[src/rtl/piso_ctrl_pkg.sv]
// ---------------------------------------------------------------
// piso_ctrl_pkg : shared FSM encoding and default bit period
// Revision 1.0
// ---------------------------------------------------------------
`default_nettype none

package piso_ctrl_pkg;

  localparam int unsigned DEFAULT_DIV = 50000000;

  typedef enum logic [1:0] {
    ST_IDLE  = 2'd0,
    ST_LOAD  = 2'd1,
    ST_SHIFT = 2'd2,
    ST_DONE  = 2'd3
  } state_t;

endpackage

`default_nettype wire

[src/rtl/bit_tick_gen.sv]
// ---------------------------------------------------------------
// bit_tick_gen : counts 0..DIV-1 while enabled, one-cycle tick at DIV-1
// Revision 1.0
// ---------------------------------------------------------------
`default_nettype none

module bit_tick_gen #(
  parameter int unsigned DIV = 4
) (
  input  logic clk,
  input  logic rst,
  input  logic clr,
  input  logic en,
  output logic tick
);

  localparam int unsigned CW   = (DIV > 1) ? $clog2(DIV) : 1;
  localparam logic [CW-1:0] LAST = CW'(DIV - 1);

  logic [CW-1:0] count_q;
  logic [CW-1:0] count_d;

  always_comb begin
    tick    = en && (count_q == LAST);
    count_d = count_q;
    if (clr) begin
      count_d = '0;
    end else if (en) begin
      count_d = tick ? '0 : count_q + 1'b1;
    end
  end

  always_ff @(posedge clk) begin
    if (rst) begin
      count_q <= '0;
    end else begin
      count_q <= count_d;
    end
  end

endmodule

`default_nettype wire

[src/rtl/piso_shift_ctrl.sv]
// ---------------------------------------------------------------
// piso_shift_ctrl : parallel-in serial-out shifter with abortable frames
// Revision 1.0
// ---------------------------------------------------------------
`default_nettype none

module piso_shift_ctrl
  import piso_ctrl_pkg::*;
#(
  parameter int unsigned WIDTH     = 8,
  parameter int unsigned DIV       = DEFAULT_DIV,
  parameter bit          LSB_FIRST = 1'b0
) (
  input  logic                     clk,
  input  logic                     rst,
  input  logic                     in_valid,
  input  logic [WIDTH-1:0]         in_data,
  output logic                     in_ready,
  input  logic                     abort,
  output logic                     ser_out,
  output logic                     ser_valid,
  output logic [$clog2(WIDTH)-1:0] bit_idx,
  output logic                     busy,
  output logic                     done,
  output logic [WIDTH-1:0]         shreg_q
);

  localparam int unsigned IW = $clog2(WIDTH);
  localparam logic [IW-1:0] LAST_IDX = IW'(WIDTH - 1);

  state_t            state_q;
  state_t            state_d;
  logic [WIDTH-1:0]  shreg_d;
  logic [IW-1:0]     bit_idx_q;
  logic [IW-1:0]     bit_idx_d;
  logic [WIDTH-1:0]  shreg_shifted;
  logic              out_bit;
  logic              div_clr;
  logic              tick;

  generate
    if (LSB_FIRST) begin : g_lsb_first
      assign out_bit       = shreg_q[0];
      assign shreg_shifted = {1'b0, shreg_q[WIDTH-1:1]};
    end else begin : g_msb_first
      assign out_bit       = shreg_q[WIDTH-1];
      assign shreg_shifted = {shreg_q[WIDTH-2:0], 1'b0};
    end
  endgenerate

  bit_tick_gen #(
    .DIV (DIV)
  ) u_tick (
    .clk  (clk),
    .rst  (rst),
    .clr  (div_clr),
    .en   (state_q == ST_SHIFT),
    .tick (tick)
  );

  always_comb begin
    state_d   = state_q;
    shreg_d   = shreg_q;
    bit_idx_d = bit_idx_q;
    div_clr   = 1'b0;
    case (state_q)
      ST_IDLE: begin
        if (in_valid && !abort) begin
          shreg_d = in_data;
          state_d = ST_LOAD;
        end
      end
      ST_LOAD: begin
        bit_idx_d = '0;
        div_clr   = 1'b1;
        state_d   = ST_SHIFT;
      end
      ST_SHIFT: begin
        if (tick) begin
          if (bit_idx_q == LAST_IDX) begin
            state_d = ST_DONE;
          end else begin
            shreg_d   = shreg_shifted;
            bit_idx_d = bit_idx_q + 1'b1;
          end
        end
      end
      ST_DONE: state_d = ST_IDLE;
      default: state_d = ST_IDLE;
    endcase
    // Abort only cancels an active frame; DONE always completes its pulse.
    if (abort && (state_q == ST_LOAD || state_q == ST_SHIFT)) begin
      state_d   = ST_IDLE;
      shreg_d   = '0;
      bit_idx_d = '0;
      div_clr   = 1'b1;
    end
  end

  always_ff @(posedge clk) begin
    if (rst) begin
      state_q   <= ST_IDLE;
      shreg_q   <= '0;
      bit_idx_q <= '0;
    end else begin
      state_q   <= state_d;
      shreg_q   <= shreg_d;
      bit_idx_q <= bit_idx_d;
    end
  end

  // Outputs are masked by rst so they are quiet while reset is still held.
  assign busy      = !rst && (state_q == ST_LOAD || state_q == ST_SHIFT);
  assign ser_valid = !rst && (state_q == ST_SHIFT);
  assign ser_out   = ser_valid && out_bit;
  assign done      = !rst && (state_q == ST_DONE);
  assign in_ready  = !rst && (state_q == ST_IDLE) && !abort;
  assign bit_idx   = bit_idx_q;

endmodule

`default_nettype wire

[config.mk]
export PLATFORM = asap7
export DESIGN_NAME = piso_shift_ctrl
export DESIGN_NICKNAME = d
export VERILOG_FILES = /design/src/rtl/piso_ctrl_pkg.sv /design/src/rtl/bit_tick_gen.sv /design/src/rtl/piso_shift_ctrl.sv
export SDC_FILE = /design/constraint.sdc
export NUM_CORES = 1
export LEC_CHECK = 0
export BUFFER_PORTS_ARGS = -buffer_cell BUFx4_ASAP7_75t_R
export CAP_MARGIN = 20
export CORE_ASPECT_RATIO = 1.75
export CORE_UTILIZATION = 55
export CORNER = BC
export CTS_CLUSTER_SIZE = 25
export DETAILED_ROUTE_END_ITERATION = 12
export PLACE_DENSITY = 0.85
export SETUP_SLACK_MARGIN = 50.0
export SYNTH_ARGS = -nofsm -noshare
export SYNTH_HDL_FRONTEND = slang
export SYNTH_HIERARCHICAL = 1
export SYNTH_MINIMUM_KEEP_SIZE = 0
export SYNTH_SLANG_ARGS = --single-unit
[constraint.sdc]
# times in ps, capacitances in fF
create_clock -name clk -period 370 [get_ports clk]
set_clock_uncertainty 5 [all_clocks]
set_input_delay 55.5 -clock clk [delete_from_list [all_inputs] [get_ports clk]]
set_output_delay 55.5 -clock clk [all_outputs]
set_load 0.5 [all_outputs]
Yosys cells after proc, flatten, opt, wreduce, memory -nomap -nowiden
Index checks and enable logic that the tools add are counted.

Flip-flop bits (word level): 39. Bits in latches: 0. Bits in writable memories: 0. Memory bits (read-only): 0. Bits of input ports: 12. Output and inout bits: 16. Word-level logic and storage cells: 49. Memories kept: 0.

$add $sub $neg: 2. $mul: 0. Divide/modulo/power cells: 0. $lt $le $gt $ge: 0. Equality and inequality tests: 9. Shifts and indexed selects: 0. Multiplexer cells: 14. Bitwise operators: 0. Reductions and logical operators: 20.

Operator list (count): $add A26 B1 Y26 const B (1); $eq A26 B26 Y1 const B (1); $mux W26 (1); $mux W8 (3); $pmux W8 S2 (1); $logic_and A1 B1 Y1 (9); $ne A2 B2 Y1 const B (4); $pmux W2 S4 (1); $mux W2 (3); $mux W3 (2); $pmux W3 S2 (1); $reduce_and A3 Y1 (2); $eq A2 B2 Y1 const B (2); $reduce_and A4 Y1 (1); $reduce_bool A2 Y1 (2); $reduce_or A2 Y1 (2); $add A3 B1 Y3 const B (1); $eq A3 B3 Y1 const B (1); $eq A2 B1 Y1 const B (1); $logic_not A1 Y1 (2); $logic_not A2 Y1 (1); $mux W1 (2); $logic_or A1 B1 Y1 (1).

Depth between registers and ports, before layout
Gate-level depths: netlist (run 1).

Depth after elaboration: 5. Mapped depth: 11. Gate-level depth less buffers: 11.

Hierarchy
Netlist (run 1), hierarchy kept.

By module, submodules not included: bit_tick_gen (instances 1, cells an instance 133, area each 18.881 sq um, seq. area each 7.582 sq um); piso_shift_ctrl (instances 1, cells an instance 97, area each 12.203 sq um, seq. area each 3.791 sq um).

Worst setup path after synthesis (run 1)
Ideal clock, no wire load.

Path type: reg2reg. Start: reg state_q[1]. End: reg bit_idx_q[1], in the netlist bit_idx[1]. Setup time: 10.1 ps. Arrival time: 267.7 ps. Required time: 354.9 ps. Path slack: 87.2 ps. Stages on the path, launching flop included: 12. Path buffers: 0. Period minus slack after synthesis: 282.8 ps. Path through: DFFHQNx1 -> INVx1 -> AND2x2 -> INVx1 -> OR3x1 -> OR2x2 -> OR4x1 -> NOR2x1 -> INVx1 -> OR3x2 -> OR3x1 -> OA211x2.

Longest elaborated chain between the ends: 4. Elaborated cells between the ends (all ways): 11. Classes of those cells: eq/ne: 4; mux: 1; reduce/logical: 6.

RTL lines: from (decl) (line piso_shift_ctrl.sv:31) `state_t state_q;`; from (signal assigned) (line piso_shift_ctrl.sv:106) `state_q <= state_d;`; $eq A2 B2 Y1 (line piso_shift_ctrl.sv:57) `.en (state_q == ST_SHIFT),`; $logic_and A1 B1 Y1 (line bit_tick_gen.sv:24) `tick = en && (count_q == LAST);`; net tick (line piso_shift_ctrl.sv:39) `logic tick;`; $ne A2 B2 Y1 (no source line); $reduce_and A3 Y1 (no source line); to (signal assigned) (line piso_shift_ctrl.sv:108) `bit_idx_q <= bit_idx_d;`; to (decl) (line piso_shift_ctrl.sv:34) `logic [IW-1:0] bit_idx_q;`.

The timed path passes the listed nets, and every way through them passes these cells. A chain may end at the register's enable or synchronous reset.

Worst setup path in the final report (run 1)
Start: reg state_q[0]. End: reg shreg_q[4].

Longest elaborated chain between the ends: 4. Elaborated cells between the ends (all ways): 13. Classes of those cells: eq/ne: 5; mux: 1; reduce/logical: 7.

RTL lines: $eq A2 B2 Y1 (line piso_shift_ctrl.sv:57); $logic_and A1 B1 Y1 (line bit_tick_gen.sv:24); net tick (line piso_shift_ctrl.sv:39); $ne A2 B2 Y1 (no source line); $reduce_and A4 Y1 (no source line); to (signal assigned) (line piso_shift_ctrl.sv:107) `shreg_q <= shreg_d;`; to (decl) (line piso_shift_ctrl.sv:25) `output logic [WIDTH-1:0] shreg_q`.

The timed path passes the listed nets, and every way through them passes these cells.

==> run metrics, run 1 <==
Setup crit start kind flop; setup bufs post-CTS 0; dpl hpwl 400 microns; Die Ht 11.94 microns; Clock Sinks 39; GPL Wtd Cong 0.4843; reg2reg end shreg_q[4]; CTS Root Cell BUFx2; Nets 266; first-pass GRT wire length 885 microns; reg-to-reg startpoint state_q[0]; Syn Nets 242; kind of critical path flop to flop; row cnt 36; most frequent cells in the layout 38 x DFFHQNx1, 27 x BUFx4, 25 x OR3x1; Hold-fix buffers, CTS 0; Leak 0.02154 uW; leading area contributor after synthesis DFFHQNx1; Die Width 7.682 microns; r2r setup slk 65 ps; status finished, final reports clean; largest net degree at the start of global routing 21; Core Region 54.59 sq um; worst hold stages 3; vias in the first global route 2,040; drt first pass iters 2; clk slew on worst S/H paths 26 ps; critical path required time 391 ps; DR iter-0 viols 43; CTS tree built; Distinct cells, synth 34; worst vdd ir 0.005897 V; share of layout cells above drive strength 1 37.25%; Worst setup EP type flop; ANT cells 0; GRT Util Overall 7.282%; TritonCTS buffer count 5; clock latency on the worst-skew pair 39 ps; Fill cells 276; WP data arrival 326 ps; Hold WS 30.98 ps; routed vias 2,060; worst rel slew slack 72.14%; DRT Wirelength 509 microns; max-slew violations 0; Max FO, Critical Path 9; final-report hold violation count 0; Syn Inst Count 230; final setup violation count 0; Async S/R FF share, synth 0%; GRT overflow 0; vias per inst 6.300; Synth top area share 36.59%; Fin Setup TNS 0 ps; worst-case reg-to-reg path depth 9; register area 11.39 sq um; I/O Buffers 27; Hold Path Class input port to flop; post-cts resize count 0; Primary FF master, synth DFFHQNx1; WL per Instance 1.557 microns; measured slew at the worst slew-check pin 89.16 ps; commonest non-fill, non-tap cell in the layout DFFHQNx1; Hold Path Origin in_data[0]; Final ANT Viol Nets 0; Max Cap Viol 0; area of the multi-input gates 17.34 sq um; DRC Markers 0; min cycle time layout 305.0 ps; Max Clk Rate 3279 MHz; RSZ-0062 raised after global routing false; Tcrit/Tclk final 82.42%; Syn Area/Cell 0.1352 sq um; hold path endpoint shreg_q[0]; largest cells by area after synthesis DFFHQNx1 37%, OR3x1 7.0%, OAI21x1 6.4%; Starting Density 56.94%; sequential area share after synthesis 36.59%; PwrDens 8108 nW/um^2; CTS max path bufs 2; CTS HTree Levels 2; P&R area growth vs syn 14.12%; Cell Area, Synth 31.09 sq um; Syn. warnings 33; # IOs 28; Seq cells post-synth 39; DIE AREA 91.75 sq um
[layer usage]
layer / wire length, microns / vias to the layer above / global-route usage (%) / part of all wire [%]
M7: 0 / - / 0 / 0
M6: 0 / 0 / 0 / 0
M5: 10 / 0 / 2.055 / 2.0
M4: 31 / 12 / 1.900 / 6.1
M3: 289 / 74 / 17.32 / 57
M2: 179 / 1119 / 13.54 / 35
M1: - / 855 / - / -
[logic make-up (layout without fill, tap and decap cells)]
family / Yosys count / count (layout) / synth area share (%)
flops: 39 / 39 / 36.59
xor+xnor: 13 / 13 / 6.707
compound gates: 44 / 44 / 18.34
buf+inv: 34 / 59 / 7.645
simple gates: 100 / 100 / 30.72
[cell type report]
cell class / count / area share, %
multi-input combinational: 157 / 48.87
sequential: 39 / 32.10
timing repair buffer: 28 / 8.015
tap: 72 / 5.919
inverter: 23 / 3.000
clock buffer: 8 / 2.096
[synthesized netlist by cell type, types with 3 or more instances]
cell / number
AND2x2: 14
AND3x1: 12
AND4x1: 3
AO21x1: 3
AOI211x1: 8
BUFx6f: 6
DFFHQNx1: 39
INVx1: 22
NAND2x1: 8
NOR2x1: 6
OA211x2: 9
OAI21x1: 17
OR2x2: 3
OR3x1: 25
OR3x4: 4
OR4x1: 12
OR4x2: 3
XOR2x2: 12
[worst max-delay path: stages, from the launching register on]
cell and delay [ps]:
DFFHQNx2 61, AND2x2 26, INVx1 20, OR3x1 32, OR2x2 22, OR4x1 28
NOR2x1 10, AND4x1 45, NOR2x2 27, AOI211x1 13
[power breakdown]
group | switching, uW | total [uW] | internal [uW]
Combinational | 14.1 | 28.8 | 14.7
Sequential | 2.99 | 164 | 161
Clock | 51.1 | 94.4 | 43.3
[stage by stage]
step	utilization (%)	std cells	instance area [sq um]	total power (uW)	setup slack, ps
floorplan	-	230	31.08	190.4	87.23
detailed placement	63.60	319	34.72	199.9	62.75
global route	64.98	327	35.47	294.0	57.69
CTS	64.96	327	35.46	288.7	57.82
global placement	63.60	319	34.72	199.7	67.24
finish	64.98	327	35.47	287.6	65.04
[registers in the layout (all words and copies together) (netlist names)]
name / flops
bit_idx: 3
shreg_q: 8
state_q: 2
u_tick/count_q: 26
[worst max path at each step]
stage	depth (start not counted)	end	start
after detailed placement	9	shreg_q[1]	state_q[0]
after floorplan	11	bit_idx[1]	state_q[1]
after global placement	10	bit_idx[1]	state_q[0]
final	9	shreg_q[4]	state_q[0]
after CTS	9	shreg_q[1]	state_q[0]
after global routing	9	shreg_q[4]	state_q[0]
No activity file was read; power rests on OpenSTA's default activity.
==> inputs of run 2 (changes only) <==
- CORE_UTILIZATION: 55 -> 53
- PLACE_DENSITY: 0.85 -> 0.86
- clock period: 370 -> 260 ps (I/O delays scaled with it)
==> run 2 against run 1 <==
Critical path depth up 2. Clock-buffer cell count unchanged. Register-to-register slack worse by 51 ps. Critical path type unchanged. Largest cell class unchanged. Largest power group unchanged.
==> run metrics, run 2 (synthesis results as in run 1) <==
status finished, final reports clean (unchanged); most frequent CP cell OR3x1; worst vdd ir 0.008024 V (was 0.005897 V); commonest non-fill, non-tap cell in the layout DFFHQNx1 (unchanged); final instance area 39.69 sq um (was 35.47 sq um); Die Width 7.789 microns (was 7.682 microns); Worst setup EP type flop (unchanged); dpl hpwl 403.4 microns (was 400 microns); fin worst setup slack 13.58 ps (was 65.04 ps); dpl ws -0.1671 ps (was 62.75 ps); RSZ-0062 raised after global routing true (was false); Final ANT Viol Nets 0 (unchanged); vias in the first global route 2,191 (was 2,040); row cnt 37 (was 36); GRT overflow 0 (unchanged); GPL Wtd Cong 0.4899 (was 0.4843); Fill cells 258 (was 276); area of the multi-input gates 17.54 sq um (was 17.34 sq um); worst rel slew slack 78.49% (was 72.14%); Die Ht 12.13 microns (was 11.94 microns); WL per Instance 1.670 microns (was 1.557 microns); CTS max path bufs 2 (unchanged); measured slew at the worst slew-check pin 68.84 ps (was 89.16 ps); TritonCTS buffer count 5 (unchanged); Clock Sinks 39 (unchanged); Tcrit/Tclk final 94.78% (was 82.42%); vias per inst 6.213 (was 6.300); Max stage delay cell, worst path DFFHQNx1 (was DFFHQNx2); Hold Path Class input port to flop (unchanged); Cells after DPL 327 (was 319); Nets 304 (was 266); first-pass GRT wire length 953 microns (was 885 microns); Core Region 57.18 sq um (was 54.59 sq um); GRT Util Overall 7.728% (was 7.282%); M3 wire len 357 microns (was 289 microns); DRT Wirelength 613 microns (was 509 microns); Most flops, register u_tick/count_q (unchanged); clk slew on worst S/H paths 26 ps (about the same); WP data arrival 280 ps (was 326 ps); most frequent cells in the layout 39 x DFFHQNx1, 29 x BUFx3, 25 x OR3x1 (was 38 x DFFHQNx1, 27 x BUFx4, 25 x OR3x1); Setup crit start kind flop (unchanged); Max Cap Viol 0 (unchanged); DR iter-0 viols 42 (was 43); Max FO, Critical Path 3 (was 9); Starting Density 54.36% (was 56.94%); max reg flops 26 (unchanged); routed vias 2,280 (was 2,060); min cycle time layout 246.4 ps (was 305.0 ps); Hold WS 14.85 ps (was 30.98 ps); Hold-fix buffers, CTS 0 (unchanged); final-report hold violation count 0 (unchanged); # IOs 28 (unchanged); M4 wire length 38 microns (was 31 microns); ANT cells 0 (unchanged); register area 11.37 sq um (was 11.39 sq um); Leak 0.02859 uW (was 0.02154 uW); Max Clk Rate 4058 MHz (was 3279 MHz); kind of critical path flop to flop (unchanged); Critical path buffers and inverters 3 (was 1); share of layout cells above drive strength 1 46.76% (was 37.25%); critical path required time 294 ps (was 391 ps); drt first pass iters 2 (unchanged); max incr delay on CP 45 ps (was 61 ps); P&R area growth vs syn 27.67% (was 14.12%); final setup violation count 0 (unchanged); max-slew violations 0 (unchanged); largest net degree at the start of global routing 17 (was 21); CTS tree built (unchanged); I/O Buffers 27 (unchanged); M2 Wirelength 190 microns (was 179 microns); CTS HTree Levels 2 (unchanged); post-place instance area 35.41 sq um (was 34.72 sq um); Final Util 69.40% (was 64.98%); DIE AREA 94.49 sq um (was 91.75 sq um); CP cell instances INVx2 > AND2x4 > INVx4 > OR3x1 > OR2x2 > OR4x1 > NOR2x1 > INVx1 > OR3x2 > OR3x1 > OA211x2 (was AND2x2 > INVx1 > OR3x1 > OR2x2 > OR4x1 > NOR2x1 > AND4x1 > NOR2x2 > AOI211x1); DRC Markers 0 (unchanged); final cell count without fillers 367 (was 327); clock latency on the worst-skew pair 39 ps (about the same); PwrDens 10,550 nW/um^2 (was 8108 nW/um^2); CTS Root Cell BUFx2 (unchanged); cell family with most CP delay simple AND/OR/NAND/NOR gates (unchanged)
==> run 2: changes by cell type in the layout (fill, tap and decap cells not counted), sizes merged <==
cell / previous run / this run
BUF: 36 / 74
==> run 2: layout make-up <==
cell class                 count  share of cell area (%)
inverter                      23                   2.829
timing repair buffer          66                   17.01
clock buffer                   8                   1.874
multi-input combinational    157                   44.20
sequential                    39                   28.66
tap                           74                   5.437
==> run 2: metrics by stage <==
stage / power, uW / TNS (ps)
2_1_floorplan: 271.5 / -3.717
3_3_place_gp: 286.4 / 0
3_5_place_dp: 286.7 / -0.2252
4_1_cts: 416.9 / 0
5_1_grt: 428.7 / 0
6_report: 418.7 / 0
==> run 2: worst min-delay path: stages <==
cell	delay [ps]
BUFx4	16
NAND2x1	9
AOI21x1	8
==> run 2: repair_timing <==
| item | 4_1_cts | 5_1_grt |
|---|---|---|
| setup endpoints to repair | 25 | 32 |
| cloned | 1 | 0 |
| endpoints found under the hold margin | 0 | 0 |
| pin swaps | 24 | 20 |
| setup buffers | 15 | 16 |
| gates resized for setup | 7 | 14 |
==> run 2: final timing paths <==
kind,slack (ps),end,startpoint,cells after the start
worst max-delay path,14,bit_idx[1],state_q[1],11
worst min-delay path,15,shreg_q[0],in_data[0],3
worst max register to register,14,bit_idx[1],state_q[1],11
worst min register to register,38,shreg_q[7],shreg_q[7],1
==> run 2: per-layer routing <==
metal / vias to the layer above / share of wire (%) / global-route usage (%)
M6: 0 / 0 / 0
M7: - / 0 / 0
M5: 0 / 4.4 / 3.010
M1: 931 / - / -
M3: 104 / 58 / 18.40
M4: 24 / 6.2 / 2.155
M2: 1221 / 31 / 13.51
==> run 2: report_power, final <==
group	switching [uW]	internal, uW	total (uW)
clock network	73.7	61.7	135
registers	3.67	230	233
logic	23.1	26.8	50.0
